## src/rtl/hall_pkg.sv

```systemverilog
`default_nettype none
// ============================================================================
// Module      : hall_pkg
// Description : Shared hall-sensor definitions: step type, 6-step code table,
//               invalid-code constants and small lookup helpers.
// Revision    : 1.0 - initial release
// ============================================================================
package hall_pkg;

    typedef logic [2:0] step_t;
    typedef logic [2:0] hall_code_t;

    // {SA,SB,SC} per step; element [0] is step 0.
    localparam logic [5:0][2:0] c_hall_code = {
        3'b001, 3'b011, 3'b010, 3'b110, 3'b100, 3'b101
    };

    localparam hall_code_t c_code_invalid_lo = 3'b000;
    localparam hall_code_t c_code_invalid_hi = 3'b111;
    localparam step_t      c_step_last       = 3'd5;

    function automatic hall_code_t hall_code(input step_t idx);
        hall_code_t code;
        case (idx)
            3'd0:    code = c_hall_code[0];
            3'd1:    code = c_hall_code[1];
            3'd2:    code = c_hall_code[2];
            3'd3:    code = c_hall_code[3];
            3'd4:    code = c_hall_code[4];
            3'd5:    code = c_hall_code[5];
            default: code = c_hall_code[0];
        endcase
        return code;
    endfunction

    function automatic step_t step_advance(input step_t idx, input logic rev);
        step_t nxt;
        if (rev) nxt = (idx == 3'd0) ? c_step_last : idx - 3'd1;
        else     nxt = (idx >= c_step_last) ? 3'd0 : idx + 3'd1;
        return nxt;
    endfunction

    function automatic logic is_valid_code(input hall_code_t code);
        return (code != c_code_invalid_lo) && (code != c_code_invalid_hi);
    endfunction

endpackage
`default_nettype wire

```

## src/rtl/hall_step_timer.sv

```systemverilog
`default_nettype none
// ============================================================================
// Module      : hall_step_timer
// Description : Per-step period counter with pending-period shadow register
//               and step-boundary strobe.
// Revision    : 1.0 - initial release
// ============================================================================
module hall_step_timer #(
    parameter int PERIOD_W = 16
) (
    input  logic                clk,
    input  logic                rst,
    input  logic                i_run,
    input  logic                i_count_en,
    input  logic                i_cfg_valid,
    input  logic [PERIOD_W-1:0] i_cfg_period,
    output logic                o_boundary,
    output logic                o_stop,
    output logic [PERIOD_W-1:0] o_active_period
);

    localparam logic [PERIOD_W-1:0] c_one = PERIOD_W'(1);

    logic [PERIOD_W-1:0] r_active;
    logic [PERIOD_W-1:0] r_pending;
    logic [PERIOD_W-1:0] r_count;
    logic                r_pend_flag;
    logic                w_boundary;

    assign w_boundary = i_run && i_count_en && (r_active != '0) &&
                        (r_count == r_active - c_one);

    always_ff @(posedge clk or posedge rst) begin
        if (rst) begin
            r_active    <= '0;
            r_pending   <= '0;
            r_count     <= '0;
            r_pend_flag <= 1'b0;
        end else if (!i_run) begin
            r_count <= '0;
            if (i_cfg_valid) r_active <= i_cfg_period;
        end else begin
            if (!i_count_en) begin
                r_count <= '0;
            end else if (w_boundary) begin
                r_count <= '0;
                if (r_pend_flag) r_active <= r_pending;
            end else begin
                r_count <= r_count + c_one;
            end
            // A write on the boundary cycle still lands in the shadow, after
            // the previous shadow value has been promoted.
            if (i_cfg_valid) begin
                r_pending   <= i_cfg_period;
                r_pend_flag <= 1'b1;
            end else if (w_boundary) begin
                r_pend_flag <= 1'b0;
            end
        end
    end

    assign o_boundary      = w_boundary;
    assign o_stop          = w_boundary && r_pend_flag && (r_pending == '0);
    assign o_active_period = r_active;

endmodule
`default_nettype wire

```

## src/rtl/hall_emulator.sv

```systemverilog
`default_nettype none
// ============================================================================
// Module      : hall_emulator
// Description : BLDC hall-pattern generator with programmable step period,
//               direction and bounded SA glitch injection.
// Revision    : 1.0 - initial release
// ============================================================================
module hall_emulator
    import hall_pkg::*;
#(
    parameter int PERIOD_W = 16,
    parameter int GLITCH_W = 4
) (
    input  logic                clk,
    input  logic                rst,
    input  logic                enable,
    input  logic                dir,
    input  logic                cfg_valid,
    input  logic [PERIOD_W-1:0] cfg_period,
    input  logic                glitch_req,
    input  logic [GLITCH_W-1:0] glitch_len,
    output logic                SA_out,
    output logic                SB_out,
    output logic                SC_out,
    output step_t               step_idx,
    output logic                step_pulse,
    output logic                glitch_busy
);

    localparam logic [0:0]          c_st_idle    = 1'b0;
    localparam logic [0:0]          c_st_run     = 1'b1;
    localparam logic [GLITCH_W-1:0] c_glitch_one = GLITCH_W'(1);

    logic [0:0]          r_state;
    step_t               r_step_idx;
    logic                r_sa;
    logic                r_sb;
    logic                r_sc;
    logic                r_step_pulse;
    logic                r_glitch_busy;
    logic [GLITCH_W-1:0] r_glitch_cnt;

    logic                w_run;
    logic                w_boundary;
    logic                w_stop;
    logic [PERIOD_W-1:0] w_active_period;
    logic                w_glitch_accept;
    logic                w_busy_next;
    step_t               w_idx_next;
    hall_code_t          w_code_next;

    assign w_run = (r_state == c_st_run);

    hall_step_timer #(
        .PERIOD_W (PERIOD_W)
    ) u_timer (
        .clk             (clk),
        .rst             (rst),
        .i_run           (w_run),
        .i_count_en      (enable),
        .i_cfg_valid     (cfg_valid),
        .i_cfg_period    (cfg_period),
        .o_boundary      (w_boundary),
        .o_stop          (w_stop),
        .o_active_period (w_active_period)
    );

    assign w_idx_next      = w_boundary ? step_advance(r_step_idx, dir) : r_step_idx;
    assign w_code_next     = hall_code(w_idx_next);
    assign w_glitch_accept = w_run && enable && !w_stop && glitch_req &&
                             !r_glitch_busy && (glitch_len != '0);

    // A new step always comes out clean unless a glitch starts on it.
    always_comb begin
        w_busy_next = r_glitch_busy;
        if (w_glitch_accept)
            w_busy_next = 1'b1;
        else if (!w_run || !enable || w_boundary)
            w_busy_next = 1'b0;
        else if (r_glitch_busy && (r_glitch_cnt == c_glitch_one))
            w_busy_next = 1'b0;
    end

    always_ff @(posedge clk or posedge rst) begin
        if (rst) begin
            r_state       <= c_st_idle;
            r_step_idx    <= 3'd0;
            r_sa          <= 1'b1;
            r_sb          <= 1'b0;
            r_sc          <= 1'b1;
            r_step_pulse  <= 1'b0;
            r_glitch_busy <= 1'b0;
            r_glitch_cnt  <= '0;
        end else begin
            case (r_state)
                c_st_idle: if (enable && (w_active_period != '0)) r_state <= c_st_run;
                c_st_run:  if (!enable || w_stop) r_state <= c_st_idle;
                default:   r_state <= c_st_idle;
            endcase

            r_step_idx    <= w_idx_next;
            r_step_pulse  <= w_boundary;
            r_glitch_busy <= w_busy_next;
            if (w_glitch_accept)
                r_glitch_cnt <= glitch_len;
            else if (r_glitch_busy)
                r_glitch_cnt <= r_glitch_cnt - c_glitch_one;

            r_sa <= w_code_next[2] ^ w_busy_next;
            r_sb <= w_code_next[1];
            r_sc <= w_code_next[0];
        end
    end

    assign SA_out      = r_sa;
    assign SB_out      = r_sb;
    assign SC_out      = r_sc;
    assign step_idx    = r_step_idx;
    assign step_pulse  = r_step_pulse;
    assign glitch_busy = r_glitch_busy;

endmodule
`default_nettype wire
```

## config.mk

```make
export PLATFORM = ihp-sg13g2
export DESIGN_NAME = hall_emulator
export DESIGN_NICKNAME = d
export VERILOG_FILES = /design/src/rtl/hall_pkg.sv /design/src/rtl/hall_step_timer.sv /design/src/rtl/hall_emulator.sv
export SDC_FILE = /design/constraint.sdc
export NUM_CORES = 1
export LEC_CHECK = 0
export ABC_AREA = 1
export BUFFER_PORTS_ARGS = -buffer_cell sg13g2_buf_2
export CORE_MARGIN = 24
export CORE_UTILIZATION = 35
export DETAILED_ROUTE_END_ITERATION = 8
export PLACE_DENSITY_LB_ADDON = 0.3
export SLEW_MARGIN = 15
export SYNTH_ARGS = -nofsm -noshare
export SYNTH_HDL_FRONTEND = slang
export SYNTH_SLANG_ARGS = --single-unit
```

## constraint.sdc

```tcl
create_clock -name clk -period 3.3 [get_ports clk]
set_input_delay 0.165 -clock clk [delete_from_list [all_inputs] [get_ports clk]]
set_output_delay 0.165 -clock clk [all_outputs]
set_load 0.005 [all_outputs]
```

==> results of run 1 <==
## sequential cells by signal, indices dropped and copies added, names as in the netlist, 3 cells and up
register	count
u_timer.o_active_period	16
r_glitch_cnt	4
step_idx	3
u_timer.r_count	16
u_timer.r_pending	16
## kinds of logic after synthesis
group,synth area share
and+or+nand+nor,0.279
xor gates and xnor gates,0.0421
AOI/OAI and AO/OA,0.0882
DFF,0.489
buffers and inverters,0.0853
muxes,0.0161
## per-layer routing
layer	global-route usage	up-vias	wire length [µm]
Metal1	-	1558	-
Metal2	0.107	1160	5560
Metal3	0.0689	26	4280
Metal4	0	0	108
Metal5	0	-	0
## placed cells by master (no fill, tap or decap), types with 2 or more instances in the layout
cell type / count
a21oi_1: 7
buf_1: 25
buf_2: 33
buf_8: 16
dfrbpq_1: 62
inv_1: 66
inv_2: 2
mux2_2: 5
nand2_1: 103
nand2_2: 4
nand2b_1: 2
nand3_1: 22
nand3b_1: 2
nand4_1: 5
nor2_1: 33
nor2_2: 2
nor2b_1: 6
nor3_1: 17
nor3_2: 4
nor4_1: 6
o21ai_1: 52
xnor2_1: 18
## through the flow
step	power (W)	setup WS (ns)	instances	hold WS [ns]	area [µm²]
after floorplan	0.00156	1.13	432	0.264	6210
after global placement	0.00164	0.641	479	0.293	6520
after detailed placement	0.00164	0.525	479	0.294	6520
after CTS	0.00223	0.504	499	0.0155	6940
after global routing	0.00232	0.184	499	0.00567	6940
final	0.00221	0.521	499	0.0290	6940
## what timing repair did
item / in CTS / in global routing
endpoints found under the hold margin: 1 / 0
resized for setup: 0 / 0
hold buffers: 1 / 0
## report_power, final
part	total [W]	internal (W)	switching (W)
combinational	0.000363	0.000161	0.000202
clock	0.000574	0.000366	0.000207
sequential	0.00127	0.00120	0.0000710
total	0.00221	0.00173	0.000479
## area by class of cell
| cell class | instances | area [µm²] | share of cell area |
|---|---|---|---|
| clock buffers | 17 | 392 | 0.0564 |
| clock inverters | 2 | 10.9 | 0.00157 |
| inverters | 66 | 363 | 0.0523 |
| multi-input cells | 293 | 2640 | 0.381 |
| flip-flops and latches | 62 | 3040 | 0.437 |
| repair buffers | 59 | 497 | 0.0716 |
## worst max-delay path, cell delays in order, from the launching register on
cell	delay [ns]
dfrbpq_1	0.20
nor2_2	0.10
nand4_1	0.23
nor3_2	0.22
nand4_1	0.23
nor3_2	0.21
nand3_1	0.22
nand3_1	0.09
nand2_2	0.08
nor3_2	0.15
nand2_2	0.14
o21ai_1	0.33
buf_1	0.23
mux2_2	0.21
## worst max-delay path by stage
stage                               startpoint                           to  slack [ns]  depth (start not counted)
finish              u_timer.o_active_period[1]  u_timer.o_active_period[11]        0.52                         13
global route        u_timer.o_active_period[1]  u_timer.o_active_period[11]        0.18                         13
CTS                 u_timer.o_active_period[1]  u_timer.o_active_period[11]        0.50                         13
detailed placement  u_timer.o_active_period[1]   u_timer.o_active_period[1]        0.53                         13
global placement    u_timer.o_active_period[1]   u_timer.o_active_period[1]        0.64                         13
floorplan           u_timer.o_active_period[1]   u_timer.o_active_period[5]        1.13                         13
==> impl_metrics.toml, run 1 <==
[hold_path]
whs_endpoint = "u_timer.r_pending[1]"
hp-class = "input port to flip-flop"
holdPathStages = 3
min-delay-start = "cfg_period[1]"

[placement]
hpwl_um = 7720
portBuffers = 33
place_congestion = 0.463

[logic_synthesis]
synth_cell_type_count = 30
syn_area_um2 = 6210
ys_warn_count = 1
synth.yosys.seq_area_share = 0.489
ys_top_cells_by_area = "dfrbpq_1 49%, nand2_1 12%, o21ai_1 7.6%"
synth_most_common_cell = "nand2_1"
synthCells = 432
synth_top_area_frac = 0.489
ys_top_cells_by_count = "103 x nand2_1, 64 x inv_1, 62 x dfrbpq_1"
synth_ff_type = "dfrbpq_1"
ys_seq_elements = 62
synthesis.nets = 458
avgSynthCellArea_um2 = 14.4
synth_top_cell_by_area = "dfrbpq_1"

[worst_setup_path]
cp-end-kind = "flip-flop"
cp-start-kind = "flip-flop"
rrSetupSlack_ns = 0.52
arrival_ns = 2.99
cp.required_ns = 3.51
timing.rr.end = "u_timer.o_active_period[11]"
worstPathMaxFanout = 8
crit_type = "flip-flop to flip-flop"
reg2reg_from = "u_timer.o_active_period[1]"
ff2ff_path_depth = 13

[run]
drv_cap = 0

[detailed_routing]
drt-initial-drc-count = 125
drc = 0
routed_wirelength_um = 9940
final_antenna_net_count = 0
wl_per_cell_um = 19.9
vias = 2744
vias_per_cell = 5.50
dr.pass1.iters = 4

[floorplanning]
die_h_um = 181
rows = 34
die_w_um = 181
dieArea_um2 = 32800
io_pins = 34
core_um2 = 17100
start_util = 0.363
taps = 0

[sta]
tightest_slew_ns = 0.357
drv_fanout = 1
setup_violations = 0
finalClockSkew_ns = 0.00751
fin_crit_ns = 2.78
hold_viol = 0
slew_headroom = 0.858
rsz0062_at_grt = "false"
fin_tns_setup_ns = 0
max_freq_ghz = 0.360
slew_viol_final = 0
min_period_over_period = 0.842

[grt]
grt_start_max_net_pins = 17
grt_pass1_vias = 2840
grtUsageTotal = 0.0430
antenna_found_initial = 0
grt_pass1_wl_um = 16300
overflow = 0

[clock_tree]
post-cts-setup-buffers = 0
cts_root_buf = "buf_4"
cts_max_path_buffers = 2
cts_tree = "done"
clock_latency_ns = 0.33
cts_sinks = 62
clk_pin_slew_ns = 0.03
cts_made_buffers = 17
cts_max_level = 4

[status]
status = "complete, but fails checks"
violations = "fanout limit"

[finish]
area_growth_syn_to_layout_pct = 11.8
final.fill_count = 1090
nNetsFinal = 525
layout-drive-gt1-share = 0.138
fin_util = 0.406
antenna_cells = 0

[power]
leakage_nw = 662
ir_worst_vdd_v = 0.00316
powerDensity_nw_per_um2 = 318
(Power assumes the default switching activity.)
==> inputs of run 2 (changes only) <==
--- a/config.mk
+++ b/config.mk
@@ -5,7 +5,7 @@
 export SDC_FILE = /design/constraint.sdc
 export NUM_CORES = 1
 export LEC_CHECK = 0
-export ABC_AREA = 1
+export ABC_AREA = 0
 export BUFFER_PORTS_ARGS = -buffer_cell sg13g2_buf_2
 export CORE_MARGIN = 24
 export CORE_UTILIZATION = 35
==> constraint.sdc (replaced) <==
create_clock -name clk -period 2.7 [get_ports clk]
set_input_delay 0.135 -clock clk [delete_from_list [all_inputs] [get_ports clk]]
set_output_delay 0.135 -clock clk [all_outputs]
set_load 0.005 [all_outputs]
==> impl_metrics.toml, run 2 <==
[status]
status = "complete, but fails checks"
violations = "fanout limit"

[worst_setup_path]
worstSetupStartpoint = "u_timer.o_active_period[6]"
cpLargestDelayFamily = "simple AND/OR/NAND/NOR gates"
worstPathMaxFanout = 8
cp.required_ns = 2.91
path_cells = "nor4_1 -> nand4_1 -> nor4_2 -> nor3_2 -> nor4_2 -> and2_1 -> buf_1 -> mux2_1 -> nor3_1 -> mux2_1"
arrival_ns = 2.37
ff2ff_path_depth = 10
worst-path-stages = 10
critical-path-max-stage-delay_ns = 0.34
critPathSlowestCell = "nand4_1"
reg2reg_from = "u_timer.o_active_period[6]"
crit_type = "flip-flop to flip-flop"
cp-start-kind = "flip-flop"
cp.buffers_inverters = 1
cp-end-kind = "flip-flop"

[grt]
grt_start_max_net_pins = 17
overflow = 0
grt_pass1_wl_um = 17300
antenna_found_initial = 0
grt_pass1_vias = 2784
grtUsageTotal = 0.0452

[floorplanning]
io_pins = 34
taps = 0
core_um2 = 17100
start_util = 0.362
die_h_um = 181
die_w_um = 181
rows = 34
dieArea_um2 = 32800

[logic_synthesis]
synth_top_cell_by_area = "dfrbpq_1"
ys_seq_elements = 62
synth_most_common_cell = "dfrbpq_1"
synthCells = 365
synth.yosys.seq_area_share = 0.490
ys_top_cells_by_count = "62 x dfrbpq_1, 51 x nor2_1, 38 x a21oi_1"
ys_top_cells_by_area = "dfrbpq_1 49%, mux2_1 7.0%, nor2_1 6.0%"
synth_cell_type_count = 32
avgSynthCellArea_um2 = 17.0
synthesis.nets = 391
synth_top_area_frac = 0.490
syn_area_um2 = 6190
ys_warn_count = 1
synth_ff_type = "dfrbpq_1"

[hold_path]
holdPathStages = 2
hp-class = "input port to flip-flop"
min-delay-start = "cfg_period[1]"

[power]
powerDensity_nw_per_um2 = 325
leakage_nw = 657
ir_worst_vdd_v = 0.00273

[clock_tree]
clock_latency_ns = 0.33
post-cts-setup-buffers = 0
post_cts_resized = 0
cts_sinks = 62
cts_max_path_buffers = 2
cts_made_buffers = 17
cts_tree = "done"
ctsHoldBuffers = 11
cts_root_buf = "buf_4"
cts_max_level = 4
clk_pin_slew_ns = 0.03

[placement]
portBuffers = 33
hpwl_um = 8050
place_congestion = 0.465
pre_cts_slack_ns = 0.580
place_area_um2 = 6540
placed_cells = 408

[detailed_routing]
final_antenna_net_count = 0
vias = 2738
drc = 0
wl_per_cell_um = 23.5
routed_wirelength_um = 10400
drt-initial-drc-count = 128
vias_per_cell = 6.17
dr.pass1.iters = 4

[finish]
antenna_cells = 0
area_growth_syn_to_layout_pct = 16.6
nNetsFinal = 470
layout-drive-gt1-share = 0.124
design_area_um2 = 7220
fin_util = 0.423
final_common_cell = "dfrbpq_1"
layout_common_cells = "62 x dfrbpq_1, 51 x nor2_1, 38 x a21oi_1"
fin_cells = 444

[run]
drv_cap = 0

[sta]
hold_viol = 0
slew_headroom = 0.827
setup_violations = 0
drv_fanout = 1
fin_tns_setup_ns = 0
timing.final.ws_setup_ns = 0.543
fin_crit_ns = 2.16
finalClockSkew_ns = 0.00276
min_period_over_period = 0.799
slew_viol_final = 0
max_freq_ghz = 0.464
rsz0062_at_grt = "false"
tightest_slew_ns = 0.434
## run 2: cell count changes in the layout (fill, tap and decap cells not counted), moves of 8 or more
cell / change
a21oi_1: +31
dlygate4sd3_1: +16
inv_1: -49
mux2_1: +24
nand2_1: -86
nand3_1: -14
nor2_1: +18
nor2b_1: +21
nor3_1: -8
o21ai_1: -44
xor2_1: +14
## run 2: worst reg2reg max path, delay by kind of cell, from the launching register on
kind | cells | stage delay (ns)
simple gates | 7 | 1.28
mux | 2 | 0.33
flops | 1 | 0.22
buf+inv | 1 | 0.20
## run 2: metal layers
layer   routed length [µm]  share of wire  track usage  up-vias
Metal5                   0              0            0        -
Metal4                 170          0.016            0        0
Metal3                4350           0.42       0.0681       28
Metal2                5920           0.57        0.119     1244
Metal1                   -              -            -     1466
## run 2: worst paths after layout
kind	endpoint	slack, ns
max in group asynchronous	u_timer.r_count[4]	1.88
worst max-delay path	SB_out	0.54
worst min-delay path	u_timer.r_pending[1]	0.01
worst min register to register	u_timer.o_active_period[5]	0.33
worst max register to register	SB_out	0.54
min in group asynchronous	u_timer.r_pending[14]	0.12
## run 2: metrics by stage
step | hold WS, ns | total power [W]
after floorplan | 0.222 | 0.00157
after detailed placement | 0.301 | 0.00164
final | 0.0119 | 0.00235
after global placement | 0.318 | 0.00163
after CTS | 0.000499 | 0.00235
after global routing | 0.00109 | 0.00244
## run 2: cell type report
| type | instances | area [µm²] |
|---|---|---|
| Fill cell | 1041 | 9860 |
| Sequential cell | 62 | 3040 |
| Multi-Input combinational cell | 272 | 2930 |
| Timing Repair Buffer | 76 | 773 |
| Clock buffer | 17 | 392 |
| Inverter | 15 | 81.6 |
| Clock inverter | 2 | 10.9 |
## run 2: logic make-up (layout without fill, tap and decap cells)
group,after synthesis,after routing,synth area share
mux,25,25,0.0765
compound gates,53,53,0.0814
simple gates,161,161,0.238
xor+xnor,33,33,0.0774
flops,62,62,0.490
buf+inv,31,110,0.0366
## run 2: report_power, final
part | total (W) | switching, W | internal [W]
Sequential | 0.00141 | 0.0000638 | 0.00135
Clock | 0.000699 | 0.000251 | 0.000447
Combinational | 0.000233 | 0.000105 | 0.000127
Total | 0.00235 | 0.000420 | 0.00192
==> inputs of run 3 (changes only) <==
--- a/config.mk
+++ b/config.mk
@@ -5,7 +5,7 @@
 export SDC_FILE = /design/constraint.sdc
 export NUM_CORES = 1
 export LEC_CHECK = 0
-export ABC_AREA = 0
+export ABC_AREA = 1
 export BUFFER_PORTS_ARGS = -buffer_cell sg13g2_buf_2
 export CORE_MARGIN = 24
 export CORE_UTILIZATION = 35
==> constraint.sdc (replaced) <==
create_clock -name clk -period 1.9 [get_ports clk]
set_input_delay 0.095 -clock clk [delete_from_list [all_inputs] [get_ports clk]]
set_output_delay 0.095 -clock clk [all_outputs]
set_load 0.005 [all_outputs]
==> impl_metrics.toml, run 3 (synthesis gave the netlist of run 1 again) <==
[floorplanning]
dieArea_um2 = 32800
die_w_um = 181
taps = 0
die_h_um = 181
rows = 34
start_util = 0.363
io_pins = 34
core_um2 = 17100

[sta]
tightest_slew_ns = 0.240
min_period_over_period = 1.10
rsz0062_at_grt = "true"
finalClockSkew_ns = 0.00418
drv_fanout = 1
max_freq_ghz = 0.477
timing.final.ws_setup_ns = -0.197
hold_viol = 0
fin_crit_ns = 2.10
setup_violations = 42
slew_viol_final = 0
slew_headroom = 0.904

[worst_setup_path]
cpLargestDelayFamily = "simple AND/OR/NAND/NOR gates"
timing.rr.end = "SA_out"
cp-end-kind = "flip-flop"
worstPathMaxFanout = 5
arrival_ns = 2.31
crit_path_end = "SA_out"
path_cells = "nor2_2 -> nand4_1 -> nor3_2 -> nand4_1 -> nor3_2 -> buf_2 -> nand3_1 -> buf_2 -> nand3_1 -> nand2_2 -> nor3_2 -> nand2_2 -> buf_8 -> nor3_2 -> buf_1 -> nor3_2 -> nor2b_2 -> xnor2_1"
rrSetupSlack_ns = -0.20
crit_type = "flip-flop to flip-flop"
cp.buffers_inverters = 4
critPathSlowestCell = "dfrbpq_2"
worstSetupStartpoint = "u_timer.o_active_period[0]"
cp-start-kind = "flip-flop"
crit_path_frequent_cell = "nor3_2"
ff2ff_path_depth = 18
worst-path-stages = 18
reg2reg_from = "u_timer.o_active_period[0]"
critical-path-max-stage-delay_ns = 0.18
cp.required_ns = 2.11

[clock_tree]
clk_pin_slew_ns = 0.03
clock_latency_ns = 0.34
cts_tree = "done"
cts_made_buffers = 17
cts_max_level = 4
cts_root_buf = "buf_4"
cts_max_path_buffers = 2
cts_sinks = 62

[grt]
grt_pass1_wl_um = 18900
antenna_found_initial = 0
overflow = 0
grt_pass1_vias = 3282
grt_start_max_net_pins = 17
grtUsageTotal = 0.0492

[detailed_routing]
wl_metal3_um = 4810
vias = 3146
metal2_length_um = 6380
final_antenna_net_count = 0
routed_wirelength_um = 11400
metal4WireLength_um = 219
vias_per_cell = 5.35
wl_per_cell_um = 19.4
dr.pass1.iters = 4
drc = 0
drt-initial-drc-count = 129

[power]
ir_worst_vdd_v = 0.00494
combPwrFrac = 0.205
powerDensity_nw_per_um2 = 495
leakage_nw = 609
clockPowerShare = 0.249
seq_power_share = 0.545
p_switching_w = 0.000904
p_sw_frac = 0.224
internal_power_w = 0.00313

[finish]
nNetsFinal = 614
design_area_um2 = 8150
antenna_cells = 0
area_growth_syn_to_layout_pct = 31.2
final_common_cell = "nand2_1"
layout_common_cells = "85 x nand2_1, 79 x buf_1, 64 x inv_1"
layout-drive-gt1-share = 0.214

[placement]
pre_cts_slack_ns = -0.183
portBuffers = 33
place_congestion = 0.464
hpwl_um = 8380
place_area_um2 = 7020

[hold_path]
hp-class = "input port to flip-flop"
min-delay-start = "glitch_len[2]"

[status]
status = "complete, but fails checks"
violations = "fanout limit, setup timing"

[run]
drv_cap = 0
-- run 3: through the flow --
stage	hold WS [ns]	power, W	util	std cells	setup TNS [ns]
6_report	0.0221	0.00404	0.477	588	-5.87
5_1_grt	0.0101	0.00425	0.477	588	-14.80
4_1_cts	0.0106	0.00404	0.465	586	-5.53
3_5_place_dp	0.287	0.00296	0.411	528	-4.87
3_3_place_gp	0.271	0.00294	0.411	528	-2.72
2_1_floorplan	0.194	0.00273	-	432	-6.55
-- run 3: worst min-delay path by stage --
| stage | to | slack (ns) | cells past startpoint |
|---|---|---|---|
| 6_report | r_glitch_cnt[2] | 0.02 | 4 |
| 5_1_grt | r_glitch_cnt[2] | 0.01 | 4 |
| 4_1_cts | u_timer.r_pend_flag | 0.01 | 3 |
| 3_5_place_dp | r_glitch_cnt[0] | 0.29 | 3 |
| 3_3_place_gp | r_glitch_cnt[0] | 0.27 | 3 |
| 2_1_floorplan | r_glitch_cnt[0] | 0.19 | 2 |
-- run 3: layout make-up --
type | instances | area, µm²
clock buffer | 17 | 392
clock inverter | 2 | 10.9
fill | 1014 | 8940
inverter | 66 | 370
multi-input combinational | 293 | 2810
sequential | 62 | 3040
timing repair buffer | 148 | 1520
-- run 3: what timing repair did --
| item | in CTS | in global routing |
|---|---|---|
| pin swaps | 14 | 26 |
| endpoints found under the hold margin | 18 | 0 |
| hold buffers | 18 | 0 |
| setup buffers | 23 | 9 |
| resized for setup | 15 | 30 |
| endpoints found under the setup margin | 42 | 46 |
-- run 3: layer usage --
metal / up-vias / part of all wire / GRT usage
Metal2: 1350 / 0.56 / 0.124
Metal5: - / 0.00026 / 0
Metal3: 48 / 0.42 / 0.0773
Metal4: 2 / 0.019 / 0.000539
Metal1: 1746 / - / -
-- run 3: power groups by stage --
stage / combinational [W] / clock (W) / sequential [W]
detailed placement: 0.000745 / 0 / 0.00222
global route: 0.000931 / 0.00109 / 0.00223
CTS: 0.000806 / 0.00103 / 0.00220
floorplan: 0.000536 / 0 / 0.00219
global placement: 0.000724 / 0 / 0.00221
finish: 0.000829 / 0.00101 / 0.00220
-- run 3: worst min-delay path: stages --
cell	delay (ns)
buf_2	0.06
nor2b_1	0.07
nor2_1	0.05
nand2_1	0.04
